<file path="config.mk">
export PLATFORM = ihp-sg13g2
export DESIGN_NAME = sysarr_out_drain_buffer
export DESIGN_NICKNAME = d
export VERILOG_FILES = /design/src/rtl/sysarr_out_drain_buffer.sv
export SDC_FILE = /design/constraint.sdc
export NUM_CORES = 1
export LEC_CHECK = 0
export BUFFER_PORTS_ARGS = -buffer_cell sg13g2_buf_2
export CAP_MARGIN = 20
export CORE_ASPECT_RATIO = 1.5
export CORE_MARGIN = 30
export CORE_UTILIZATION = 35
export CTS_CLUSTER_SIZE = 6
export DETAILED_ROUTE_END_ITERATION = 8
export RECOVER_POWER = 25
export SLEW_MARGIN = 5
export SYNTH_ARGS = -nofsm -noshare
export SYNTH_HDL_FRONTEND = slang
export SYNTH_SLANG_ARGS = --single-unit
</file>
<file path="constraint.sdc">
create_clock -name clk -period 3.08 [get_ports clk]
set_clock_uncertainty 0.05 [all_clocks]
set_input_delay 0.308 -clock clk [delete_from_list [all_inputs] [get_ports clk]]
set_output_delay 0.308 -clock clk [all_outputs]
set_load 0.005 [all_outputs]
</file>
<file path="src/rtl/sysarr_out_drain_buffer.sv">
// Systolic array output drain: serial results -> N-lane rows -> DEPTH-row queue.
// Define SYSARR_OUTBUF_FLUSH_EN to add the partial-row flush port.
module sysarr_out_drain_buffer #(
  parameter int DW    = 16,
  parameter int N     = 4,
  parameter int DEPTH = 4
) (
  input  logic                       clk,
  input  logic                       nRST,
  input  logic                       shift,
  input  logic [DW-1:0]              shift_value,
  output logic                       in_ready,
  output logic                       out_valid,
  output logic [DW*N-1:0]            out_data,
  input  logic                       out_ready,
  output logic [$clog2(DEPTH+1)-1:0] row_count,
  output logic [$clog2(N)-1:0]       fill,
`ifdef SYSARR_OUTBUF_FLUSH_EN
  input  logic                       flush,
`endif
  output logic                       ovf
);

  localparam int FW = $clog2(N);
  localparam int PW = $clog2(DEPTH);
  localparam int CW = $clog2(DEPTH+1);
  localparam int RW = DW*N;

  logic [RW-1:0] asm;
  logic [RW-1:0] mem [DEPTH];
  logic [PW-1:0] rd_ptr, wr_ptr;

  logic          full, last, accept;
  logic          push, pop;
  logic [RW-1:0] row_new, asm_s, push_data;
  logic [FW-1:0] fill_s;

  always_comb begin
    full     = (row_count == CW'(DEPTH));
    last     = (fill == FW'(N-1));
    in_ready = !last || !full;
    accept   = shift && in_ready;
    row_new  = {asm[DW*(N-1)-1:0], shift_value};
    asm_s    = accept ? row_new : asm;
    fill_s   = fill;
    if (accept) fill_s = last ? '0 : fill + FW'(1);
    push      = accept && last;
    push_data = row_new;
`ifdef SYSARR_OUTBUF_FLUSH_EN
    // elements sit in the low lanes; shift them up so e0 lands in lane N-1
    if (flush && fill_s != '0 && !full) begin
      push      = 1'b1;
      push_data = asm_s << (DW*(N-int'(fill_s)));
      fill_s    = '0;
    end
`endif
    out_valid = (row_count != '0);
    out_data  = out_valid ? mem[rd_ptr] : '0;
    pop       = out_valid && out_ready;
  end

  always_ff @(posedge clk or negedge nRST) begin
    if (!nRST) begin
      asm       <= '0;
      fill      <= '0;
      ovf       <= 1'b0;
      rd_ptr    <= '0;
      wr_ptr    <= '0;
      row_count <= '0;
      for (int i = 0; i < DEPTH; i++) mem[i] <= '0;
    end else begin
      asm  <= asm_s;
      fill <= fill_s;
      if (shift && !in_ready) ovf <= 1'b1;
      if (push) begin
        mem[wr_ptr] <= push_data;
        wr_ptr      <= wr_ptr + PW'(1);
      end
      if (pop) rd_ptr <= rd_ptr + PW'(1);
      unique case ({push, pop})
        2'b10:   row_count <= row_count + CW'(1);
        2'b01:   row_count <= row_count - CW'(1);
        default: row_count <= row_count;
      endcase
    end
  end

endmodule

</file>
After elaboration in Yosys (flattened, before gate mapping)
Index checks and enable logic that the tools add are counted.

storage, ports and cells
  register bits = 314

operators by class
  mux-type cells = 9
  order comparisons = 3
  $add $sub $neg = 5
  equality and inequality tests = 4
  reduce and logical (&&, ||, !) cells = 11
  bitwise gates (word level) = 2

operators with widths
  operator                                                     count
  bitwise mux 256 bit                                          1
  2-to-1 mux 64 bit                                            4
  binary-select mux 64 bit (select 2 bit)                      1
  demux 64 bit (select 2 bit)                                  1
  adder 2 x 1 -> 2 bit (second input constant)                 3
  greater-or-equal comparator 3 bit (second input constant)    2
  inverter 2 -> 3 bit                                          2
  case mux 3 bit (2 select lines)                              1
  logical AND 1 bit                                            5
  equality test 2 bit (second input constant)                  2
  adder 3 x 1 -> 3 bit (second input constant)                 1
  equality test 3 bit (second input constant)                  1
  logical NOT 1 bit                                            3
  less-than comparator 3 x 1 -> 1 bit (second input constant)  1
  nonzero test 3 bit                                           1
  subtractor 3 x 1 -> 3 bit (second input constant)            1
  equality test 2 x 1 -> 1 bit (second input constant)         1
  2-to-1 mux 2 bit                                             1
  nonzero test 2 bit                                           1
  logical OR 1 bit                                             1

Longest topological paths before layout
Gate-level depths: netlist of the first run.

  depth in word-level cells = 7
  mapped depth = 8
  gate-level depth less buffers = 4

Worst setup path before layout of the first run
No wires, ideal clock.

  path type = register to output
  from = register rd_ptr[0]
  to = output out_data[10]
  slack = 1724 ps
  arrival time = 998 ps
  stages on the path, launching flop included = 6
  path through = dfrbpq_1 buf_1 buf_2 buf_2 mux4_1 and2_1

between the ends
  cells in the longest elaborated chain, start to end = 5

ends and longest elaborated chain
  what                                                  RTL line  text
  start: declaration                                    31        logic [PW-1:0] rd_ptr, wr_ptr;
  start signal: assignment                              79        if (pop) rd_ptr <= rd_ptr + PW'(1);
  inverter 2 -> 3 bit (implied by the code)             58        out_data = out_valid ? mem[rd_ptr] : '0;
  binary-select mux 64 bit (select 2 bit)               58
  2-to-1 mux 64 bit (implied by the code) (2 in a row)  58
  2-to-1 mux 64 bit                                     58
  end: declaration                                      14        output logic [DW*N-1:0] out_data,

No other way between the ends. The select of a mux whose other input is x is not followed.

Worst setup path after layout of the first run
  from = register fill[0]
  to = register mem[147] in the netlist's numbering

between the ends
  cells in the longest elaborated chain, start to end = 5

ends and longest elaborated chain
  what                            RTL line  text
  start: declaration              17        output logic [$clog2(N)-1:0] fill,
  start signal: assignment        73        fill <= fill_s;
  equality test 2 bit *           40        last = (fill == FW'(N-1));
  logical NOT 1 bit               41        in_ready = !last || !full;
  logical OR 1 bit                41
  logical AND 1 bit               42        accept = shift && in_ready;
  logical AND 1 bit *             47        push = accept && last;
  end signal: indexed assignment  76        mem[wr_ptr] <= push_data;
  end: declaration                30        logic [RW-1:0] mem [DEPTH];

Every way passes the cells marked *; elsewhere a longest branch is shown, timed or not.
A chain may end at the register's enable or synchronous reset.

==> results of run 1 <==
-- sequential cells by signal (all words and copies together) (netlist names) --
signal     count
mem          256
wr_ptr         2
row_count      3
ovf            1
rd_ptr         2
asm           48
fill           2
-- worst min-delay path by stage --
stage,endpoint,start,slack (ns)
floorplan,ovf,ovf,0.22
global placement,ovf,ovf,0.23
detailed placement,ovf,ovf,0.23
CTS,ovf,shift,0.14
global route,ovf,shift,0.15
finish,ovf,shift,0.21
-- kinds of logic after synthesis --
logic type	after synthesis
AND/OR/NAND/NOR	84
multiplexers	369
buffers and inverters	65
AO/OA/AOI/OAI	10
XOR/XNOR	5
flip-flops	314
-- per-layer routing --
layer	up-vias	GRT usage	wire, um
Metal3	44	0.08946	20510
Metal5	-	0	0
Metal1	3897	-	-
Metal4	0	0	190
Metal2	3612	0.1369	25100
-- worst reg2reg max path, stage by stage (launching register included) --
cell      delay [ns]
dfrbpq_1        0.23
nand3_1         0.17
a21oi_1         0.38
nand3b_1        0.49
buf_1           0.28
buf_1           0.22
mux2_1          0.18
-- placed cells by master, fill, tap and decap left out, drive strengths merged --
cell type,n
a21oi,4
or3,2
buf,295
mux2,305
inv,4
nand3,2
dfrbpq,314
mux4,64
a221oi,1
xor2,2
a22oi,1
nand2,6
and3,2
a21o,1
nand3b,2
and2,65
xnor2,3
o21ai,3
nand4,1
nor2,4
-- power by group --
part | total, mW | internal, mW | switching, mW
logic | 3.94 | 2.49 | 1.45
registers | 8.61 | 7.90 | 0.705
clock network | 4.40 | 3.06 | 1.34
-- stage by stage --
| stage | std cells | power (mW) | area [um2] | hold slack (ns) | setup slack (ns) |
|---|---|---|---|---|---|
| after global routing | 1081 | 17.67 | 29120 | 0.1486 | 0.7717 |
| after global placement | 1015 | 12.65 | 26180 | 0.2290 | 1.006 |
| after floorplan | 847 | 11.23 | 25280 | 0.2228 | 1.724 |
| after detailed placement | 1015 | 12.70 | 26180 | 0.2271 | 0.9853 |
| final | 1081 | 16.95 | 29120 | 0.2063 | 0.9599 |
| after CTS | 1081 | 17.12 | 29140 | 0.1373 | 0.8646 |
-- area by class of cell --
cell class              count  area share
multi-input cells         468      0.3061
repair buffers            230     0.06343
clock inverters             1   0.0003739
inverters                   3   0.0005608
clock buffers              65      0.1013
flip-flops and latches    314      0.5283
==> results.md, run 1 <==
* Status: completed
* Static Leak at 2927 nW
* Per-cell routed wire length at 42.37 um
* Area of the multi-input gates at 8914 um2
* Slew @ Worst Pin at 0.4335 ns
* HP Class: in2reg
* Post-synthesis mux area share at 0.3154
* CP Cell Sequence: nand3_1, a21oi_1, nand3b_1, buf_1, buf_1, mux2_1
* Num tapcells at 0
* Count of cell types in the netlist at 24
* Number of antenna violations at the first check in global routing at 0
* Synth Instances at 847
* Max-cap viol count at 0
* Crit. End Element: flop
* Xor/xnor share of the synthesized area at 0.002871
* Top-count cell post-synth: dfrbpq_1
* Top_reg_cell synth: dfrbpq_1
* CTS tree: built
* Hold_buf cts at 0
* FILL cells at 4081
* Port bufs at 91
* Die area at 108700 um2
* Core Rows at 87
* Area contributors post-synth: dfrbpq_1 61%, mux2_1 22%, mux4_1 9.6%, buf_8 2.5%, and2_1 2.3%
* Residual DRC at 0
* VDD IR-drop max at 6336 uV
* Slew HR at 0.8271
* Die Wd at 279.4 um
* Finished Core Util at 0.4045
* Max Clock Freq at 471.7 MHz
* Reg2Reg Setup Slack at 0.96 ns
* Setup TNS at 0 ns
* Seq/Total Area, Yosys at 0.6085
* Crit path largest cell delay at 0.49 ns
* Core area at 71980 um2
* Max-slew violation count at 0
* CTS buffer count at 62
* Syn_nets at 867
* Critical Path Stages at 6
* DRC violation total after the first TritonRoute iteration at 265
* Vias post-DR at 7553
* Synth top area share at 0.6085
* RR Endpoint: mem[147]
* Req. time, crit path at 3.18 ns
* Slowest CP cell: nand3b_1
* Ys Warns at 1
* Worst EP arrival at 2.23 ns
* Fraction of layout cells with a size suffix above 1 at 0.1517
* DR vias/cell at 6.987
* Final period util at 0.6884
* Startpoint types: flop
* CP Buf/Inv Count at 2
* Crit path max fanout at 8
* Clock root buffer: buf_16
* Final ANT Viol Nets at 0
* Final Hold Vio Count at 0
* Clock latency on the worst-skew pair at 0.28 ns
* Initial DRT Pass Iterations at 4
* Reg2reg path depth at 6
* Top delay family on crit path: simple AND/OR/NAND/NOR gates
* Clock sink count at 314
* Deepest clock path buffer count at 3
* DP HPWL at 34080 um
* Largest family of logic cells by synthesized area: multiplexers
* #FFs+latches synth at 314
* Period minus WS final at 2.120 ns
* Maximum number of pins on one net before global-route repair at 9
* Crit Path Class: reg2reg
* Worst Hold Depth at 2
* Post-synth top area cell: dfrbpq_1
* Avg Inst Size Synth at 29.84 um2
* Max-fanout violation count at 0
* Crit path to: mem[147]
* Initial Utilization at 0.3512
* Crit path top cell by count: buf_1
* First-pass GRT wire length at 68910 um
* Vias in the first global route at 8793
* Die H at 389.1 um
* Post-CTS Setup Bufs at 0
* GPL Wtd Cong at 0.4900
* Reg-to-Reg Start: fill[0]
* Net count reported at finish at 1099
* Antenna cell count at 0
* RSZ-0062 raised after global routing: false
* Io pins at 92
* Synthesized cell area at 25280 um2
* Complex-gate fraction of the synthesized area at 0.004233
* Power Dens Cells at 582.1 nW/um2
* H-tree depth at 3
* Post_cts resized at 0
* Final WL at 45800 um
* Simple logic cell fraction of the synthesized area at 0.03036
* Grt ovf at 0
* Clk pin slew, worst setup/hold paths at 0.02 ns
* CP Launch Point: fill[0]
* Total track usage at 0.05555
* P&R area growth vs syn at 15.20%
* Setup violations, final at 0
* Top cells by count, synth: 314 x dfrbpq_1, 305 x mux2_1, 65 x and2_1
* Register Area at 15380 um2
Note: power is estimated with default switching activity, not from simulation.
==> inputs of run 2 (changes only) <==
- ABC_AREA: default -> 1
- clock period: 3.08 -> 2.2 ns (I/O delays scaled with it)
==> run 2 against run 1 <==
Effect of this change:
- cell count increased by 75%
- sequential power increased by 39%
- area after synthesis increased by 7.8%
- non-clock buffer count increased by 110
- die area increased by 6.3%
- critical path depth increased by 3
- total power increased by 46%
- critical endpoint is now out_data[26]
- largest cell class unchanged
==> results.md, run 2 <==
* Status: completed
* WL Metal2 at 32630 um (+30%)
* Final ANT Viol Nets at 0 (unchanged)
* Largest registers: mem: 256 flops, asm: 48 flops, row_count: 3 flops
* Synth top area share at 0.5644 (-0.04408)
* Maximum number of pins on one net before global-route repair at 9 (unchanged)
* Final period util at 0.9197
* RSZ-0062 raised after global routing: false
* Clock sink count at 314 (unchanged)
* Reg-to-Reg Start: row_count[0]
* Grt ovf at 0 (unchanged)
* Psw at 6.688 mW (+91%)
* #FFs+latches synth at 314 (unchanged)
* Seq/Total Area, Yosys at 0.5644 (-0.04408)
* Per-cell routed wire length at 30.66 um (-28%)
* CP Launch Point: rd_ptr[0]
* Avg Inst Size Synth at 17.03 um2 (-43%)
* Finished Core Util at 0.3958 (-0.008715)
* Die Wd at 287.8 um (+3.0%)
* Area after DPL at 27700 um2 (+5.8%)
* CTS buffer count at 62 (unchanged)
* Wire length on Metal4 at 1730 um (+810%)
* Crit path max fanout at 8 (unchanged)
* Fraction of layout cells with a size suffix above 1 at 0.09582 (-0.05589)
* Max reg flops at 256 (unchanged)
* FILL cells at 4810 (+18%)
* Final WL at 57920 um (+26%)
* Top reg by flops: mem
* H-tree depth at 3 (unchanged)
* Die H at 401.8 um (+3.2%)
* Fin Hold WS at 0.1055 ns (-0.1007 ns)
* CTS tree: built
* Max Clock Freq at 494.3 MHz
* Slew @ Worst Pin at 0.3365 ns (-0.09706 ns)
* Net count reported at finish at 1907 (+74%)
* Worst Hold Launch: shift
* DRC violation total after the first TritonRoute iteration at 731 (+180%)
* Commonest non-fill, non-tap cell in the layout: o21ai_1
* Clock root buffer: buf_16
* Num tapcells at 0 (unchanged)
* Ys Warns at 1 (unchanged)
* Worst EP arrival at 1.75 ns (-0.48 ns)
* Switching Share at 0.2709 (+0.06483)
* Crit. End Element: output pin
* Slew HR at 0.8658 (+0.03871)
* Synth Instances at 1600 (+89%)
* Setup TNS at 0 ns (unchanged)
* Placed cell count at 1823 (+80%)
* Vias post-DR at 12020 (+59%)
* Top cells by count, synth: 369 x o21ai_1, 314 x dfrbpq_1, 312 x nand2_1
* Deepest clock path buffer count at 3 (unchanged)
* Clk network pwr share at 0.250 (-0.010)
* Die area at 115600 um2 (+6.3%)
* GPL Wtd Cong at 0.5001 (+2.1%)
* Total track usage at 0.06562 (+0.01007)
* First-pass GRT wire length at 87200 um (+27%)
* Clk pin slew, worst setup/hold paths at 0.02 ns (about the same)
* Syn_nets at 1620 (+87%)
* Final Hold Vio Count at 0 (unchanged)
* Area contributors post-synth: dfrbpq_1 56%, o21ai_1 12%, nand2_1 8.3%, a21oi_1 4.3%, buf_16 4.3%
* Comb power frac at 0.265 (+0.032)
* Metal3 wire len at 23540 um (+15%)
* Max-slew violation count at 0 (unchanged)
* Crit Path Class: reg2out
* Vias in the first global route at 11910 (+35%)
* Top-count cell post-synth: o21ai_1
* Period minus WS final at 2.023 ns
* Req. time, crit path at 1.93 ns (-1.25 ns)
* Design Area, Final at 30640 um2 (+5.2%)
* Count of cell types in the netlist at 19 (-21%)
* DP HPWL at 44670 um (+31%)
* Synthesized cell area at 27250 um2 (+7.8%)
* Core Rows at 90 (+3.4%)
* Most frequent cells in the layout: 369 x o21ai_1, 314 x dfrbpq_1, 312 x nand2_1
* Top_reg_cell synth: dfrbpq_1
* Power Dens Cells at 805.7 nW/um2 (+38%)
* Internal power at 17.99 mW (+34%)
* DR vias/cell at 6.362 (-8.9%)
* Post-synth top area cell: dfrbpq_1
* Initial DRT Pass Iterations at 5 (+1)
* Setup violations, final at 0 (unchanged)
* Startpoint types: flop
* Max-cap viol count at 0 (unchanged)
* P&R area growth vs syn at 12.42%
* Antenna cell count at 0 (unchanged)
* Residual DRC at 0 (unchanged)
* Initial Utilization at 0.3521 (+0.0009066)
* VDD IR-drop max at 15490 uV (+140%)
* Max-fanout violation count at 0 (unchanged)
* Setup WS post-layout at 0.1768 ns (-0.7831 ns)
* Static Leak at 3109 nW (+6.2%)
* Number of antenna violations at the first check in global routing at 0 (unchanged)
* DP Worst Slack at 0.4001 ns (-0.5853 ns)
* Hold_buf cts at 0 (unchanged)
* Port bufs at 91 (unchanged)
* Io pins at 92 (unchanged)
* HP Class: in2reg
* Total power at 24.69 mW (+46%)
* Sequential Power Share at 0.485 (-0.023)
* Core area at 77400 um2 (+7.5%)
* Clock latency on the worst-skew pair at 0.28 ns (about the same)
* Final Non-Filler Cells at 1889 (+75%)
## run 2: cell count changes in the layout (fill, tap and decap cells not counted), sizes merged, moves of 3 or more
cell	before	now
and2	65	0
buf	295	405
nand3	2	67
o21ai	3	369
inv	4	140
mux2	305	0
nor2b	0	4
nand2	6	319
xnor2	3	6
a21oi	4	130
nand2b	0	128
nor2	4	7
mux4	64	0
## run 2: power by group through the flow
| stage | Combinational (mW) | Sequential (mW) | Clock [mW] |
|---|---|---|---|
| 6_report | 6.54 | 12.0 | 6.18 |
| 5_1_grt | 7.51 | 12.1 | 6.41 |
| 4_1_cts | 6.74 | 12.0 | 6.22 |
| 3_5_place_dp | 6.68 | 12.0 | 0 |
| 3_3_place_gp | 6.57 | 12.0 | 0 |
| 2_1_floorplan | 4.22 | 11.7 | 0 |
## run 2: layout make-up
cell class	count	area (um2)	share of cell area
repair buffers	340	2714	0.08859
clock buffers	65	2948	0.09623
inverters	139	760.2	0.02481
clock inverters	1	10.89	0.0003553
multi-input cells	1030	8822	0.2879
flip-flops and latches	314	15380	0.5021
## run 2: worst paths after layout
| path | end | slack, ns | depth (start not counted) |
|---|---|---|---|
| max | out_data[26] | 0.18 | 9 |
| min | ovf | 0.11 | 3 |
| max reg2reg | mem[143] | 0.44 | 9 |
| min reg2reg | ovf | 0.23 | 2 |
| max in group asynchronous | rd_ptr[0] | 0.78 | 5 |
| min in group asynchronous | mem[118] | 0.32 | 1 |
## run 2: repair_timing
| item | CTS | global route |
|---|---|---|
| setup endpoints to repair | 0 | 1 |
| setup buffers | 0 | 0 |
| resized for setup | 0 | 1 |
## run 2: routing by layer
metal / vias to the layer above / track usage / share of wire
Metal5: - / 0 / 0.00021
Metal4: 4 / 0.0009630 / 0.030
Metal3: 247 / 0.09426 / 0.41
Metal2: 5703 / 0.1754 / 0.56
Metal1: 6064 / - / -
## run 2: logic make-up (layout without fill, tap and decap cells)
family / after synthesis / after routing / share of synthesized area
AOI/OAI and AO/OA: 499 / 499 / 0.1661
buffers and inverters: 256 / 545 / 0.1119
and+or+nand+nor: 525 / 525 / 0.1544
DFF: 314 / 314 / 0.5644
xor gates and xnor gates: 6 / 6 / 0.003196
## run 2: critical path: stages (launching register included)
cell	delay (ns)
dfrbpq_1	0.20
inv_1	0.19
buf_8	0.14
buf_1	0.14
buf_1	0.19
buf_1	0.21
a21oi_1	0.10
o21ai_1	0.07
a21oi_1	0.11
buf_2	0.10
==> inputs of run 3 (changes only) <==
- CTS_BUF_LIST: default -> sg13g2_buf_8 sg13g2_buf_16
- SETUP_SLACK_MARGIN: default -> 0.2
- clock period: 2.2 -> 2.5 ns (I/O delays scaled with it)
==> run 3 against run 2 <==
Effect of this change:
- sequential share of layout area is 0.25 points higher
- sequential cell count unchanged
- wire length decreased by 2.1%
- die area did not move
- global-route usage fell by 0.14 points
- critical path depth decreased by 2
- hold slack gained 0.025 ns
- critical path type unchanged
- cell count fell by 0.74%
- clock power fell by 12%
- count of clock-buffer cells in the layout unchanged
- via count is 0.67% lower
- total power fell by 12%
==> results.md, run 3 (same netlist as run 2, synthesis figures left out) <==
* H-tree depth at 3 (unchanged)
* First-pass GRT wire length at 85920 um (-1.5%)
* Hold path endpoint: ovf
* CTS tree: built
* GPL Wtd Cong at 0.4998 (about the same)
* Initial DRT Pass Iterations at 5 (unchanged)
* Vias in the first global route at 12060 (+1.3%)
* Psw at 5.858 mW (-12%)
* Post-CTS Setup Bufs at 0 (unchanged)
* DRC violation total after the first TritonRoute iteration at 654 (-11%)
* DR vias/cell at 6.366 (about the same)
* Max-slew violation count at 0 (unchanged)
* Crit path max fanout at 8 (unchanged)
* Clk network pwr share at 0.251 (about the same)
* Number of antenna violations at the first check in global routing at 0 (unchanged)
* Switching Share at 0.2703 (-0.0006612)
* Sequential Power Share at 0.485 (about the same)
* Clk pin slew, worst setup/hold paths at 0.02 ns (about the same)
* Net count reported at finish at 1893 (-0.73%)
* RR Endpoint: mem[162]
* Metal3 GRT Util at 0.09492 (+0.0006521)
* Maximum number of pins on one net before global-route repair at 9 (unchanged)
* Final WL at 56730 um (-2.1%)
* Max Clock Freq at 502.1 MHz
* Hold_buf cts at 0 (unchanged)
* Static Leak at 3115 nW (+0.17%)
* Core Rows at 90 (unchanged)
* Power Dens Cells at 711.1 nW/um2 (-12%)
* Commonest non-fill, non-tap cell in the layout: o21ai_1
* Max-fanout violation count at 0 (unchanged)
* Crit. End Element: output pin
* Final ANT Viol Nets at 0 (unchanged)
* Initial Utilization at 0.3521 (unchanged)
* Setup violations, final at 0 (unchanged)
* Crit Path Class: reg2out
* Finished Core Util at 0.3938 (-0.001992)
* Slew HR at 0.8607 (-0.005134)
* Grt ovf at 0 (unchanged)
* Clock sink count at 314 (unchanged)
* Reg2Reg Setup Slack at 0.65 ns (+0.21 ns)
* Req. time, crit path at 2.20 ns (+0.27 ns)
* Antenna cell count at 0 (unchanged)
* Max-cap viol count at 0 (unchanged)
* Per-cell routed wire length at 30.25 um (-1.3%)
* Worst EP arrival at 1.69 ns (-0.06 ns)
* Metal2 Use GR at 0.1677 (-0.007704)
* Residual DRC at 0 (unchanged)
* Largest registers: mem: 256 flops, asm: 48 flops, row_count: 3 flops
* Period minus WS final at 1.992 ns
* Total track usage at 0.06422 (-0.001397)
* Internal power at 15.81 mW (-12%)
* Port bufs at 91 (unchanged)
* Io pins at 92 (unchanged)
* Status: completed
* Setup TNS at 0 ns (unchanged)
* HP Class: in2reg
* Num tapcells at 0 (unchanged)
* RSZ-0062 raised after global routing: false
* Top reg by flops: mem
* Most frequent cells in the layout: 369 x o21ai_1, 314 x dfrbpq_1, 312 x nand2_1
* Vias post-DR at 11940 (-0.67%)
* Final Hold Vio Count at 0 (unchanged)
* Die Wd at 287.8 um (unchanged)
* Core area at 77400 um2 (unchanged)
* Final period util at 0.7967
* Global-route layer with the greatest usage: Metal2
* Worst Hold Launch: shift
* Slew @ Worst Pin at 0.3494 ns (+0.01287 ns)
* DP HPWL at 43750 um (-2.1%)
* CTS buffer count at 62 (unchanged)
* Startpoint types: flop
* Clock latency on the worst-skew pair at 0.29 ns (about the same)
* GR Metal4 Demand/Resource at 0.001593 (+0.0006296)
* Die H at 401.8 um (unchanged)
* P&R area growth vs syn at 11.86%
* Comb power frac at 0.264 (about the same)
* Post_cts resized at 0 (unchanged)
* Clock root buffer: buf_16
* Fraction of layout cells with a size suffix above 1 at 0.09493 (-0.0008846)
* Worst Hold Depth at 3 (unchanged)
* Die area at 115600 um2 (unchanged)
* Reg2reg path depth at 9 (unchanged)
* Max reg flops at 256 (unchanged)
* VDD IR-drop max at 15330 uV (-1.0%)
* Reg-to-Reg Start: row_count[0]
* FILL cells at 4806 (-0.083%)
* Deepest clock path buffer count at 3 (unchanged)
run 3: cell count changes in the layout (fill, tap and decap cells not counted), sizes merged:
| cell | delta |
|---|---|
| buf | -14 |
run 3: routing by layer:
metal | wire (um) | part of all wire
Metal2 | 31450 | 0.55
Metal5 | 3 | 0.000053
Metal4 | 1528 | 0.027
Metal3 | 23750 | 0.42
run 3: critical path, stage by stage (launching register included):
cell	delay, ns
dfrbpq_1	0.20
nor2_1	0.20
nand2_2	0.13
inv_1	0.24
buf_8	0.16
buf_1	0.19
a21oi_1	0.16
buf_2	0.13
run 3: worst max-delay path by stage:
stage / start / to / slack (ns) / depth (start not counted)
6_report: row_count[0] / out_data[29] / 0.51 / 7
5_1_grt: row_count[0] / out_data[29] / 0.30 / 7
4_1_cts: rd_ptr[1] / out_data[18] / 0.49 / 7
3_5_place_dp: row_count[0] / mem[162] / 0.66 / 9
3_3_place_gp: shift / mem[163] / 0.70 / 8
2_1_floorplan: row_count[0] / mem[144] / 1.38 / 9
run 3: through the flow:
stage | instance area, um2 | hold WS, ns | total power [mW] | setup slack [ns] | std cells
after floorplan | 27250 | 0.2140 | 14.04 | 1.383 | 1600
after global placement | 27550 | 0.2183 | 16.29 | 0.7039 | 1809
after detailed placement | 27550 | 0.2239 | 16.43 | 0.6625 | 1809
after CTS | 30510 | 0.08121 | 21.91 | 0.4932 | 1875
after global routing | 30480 | 0.08388 | 22.90 | 0.2966 | 1875
final | 30480 | 0.1306 | 21.68 | 0.5083 | 1875
run 3: power groups by stage:
| stage | registers (mW) | clock network [mW] | logic (mW) |
|---|---|---|---|
| 2_1_floorplan | 10.3 | 0 | 3.72 |
| 3_3_place_gp | 10.5 | 0 | 5.77 |
| 3_5_place_dp | 10.6 | 0 | 5.87 |
| 4_1_cts | 10.5 | 5.47 | 5.92 |
| 5_1_grt | 10.7 | 5.65 | 6.58 |
| 6_report | 10.5 | 5.43 | 5.73 |
run 3: area by class of cell:
cell class / count / area, um2 / area share
Clock buffer: 65 / 2948 / 0.09672
Inverter: 139 / 758.4 / 0.02488
Multi-Input combinational cell: 1030 / 8818 / 0.2893
Sequential cell: 314 / 15380 / 0.5046
Clock inverter: 1 / 10.89 / 0.0003571
Timing Repair Buffer: 326 / 2566 / 0.08416
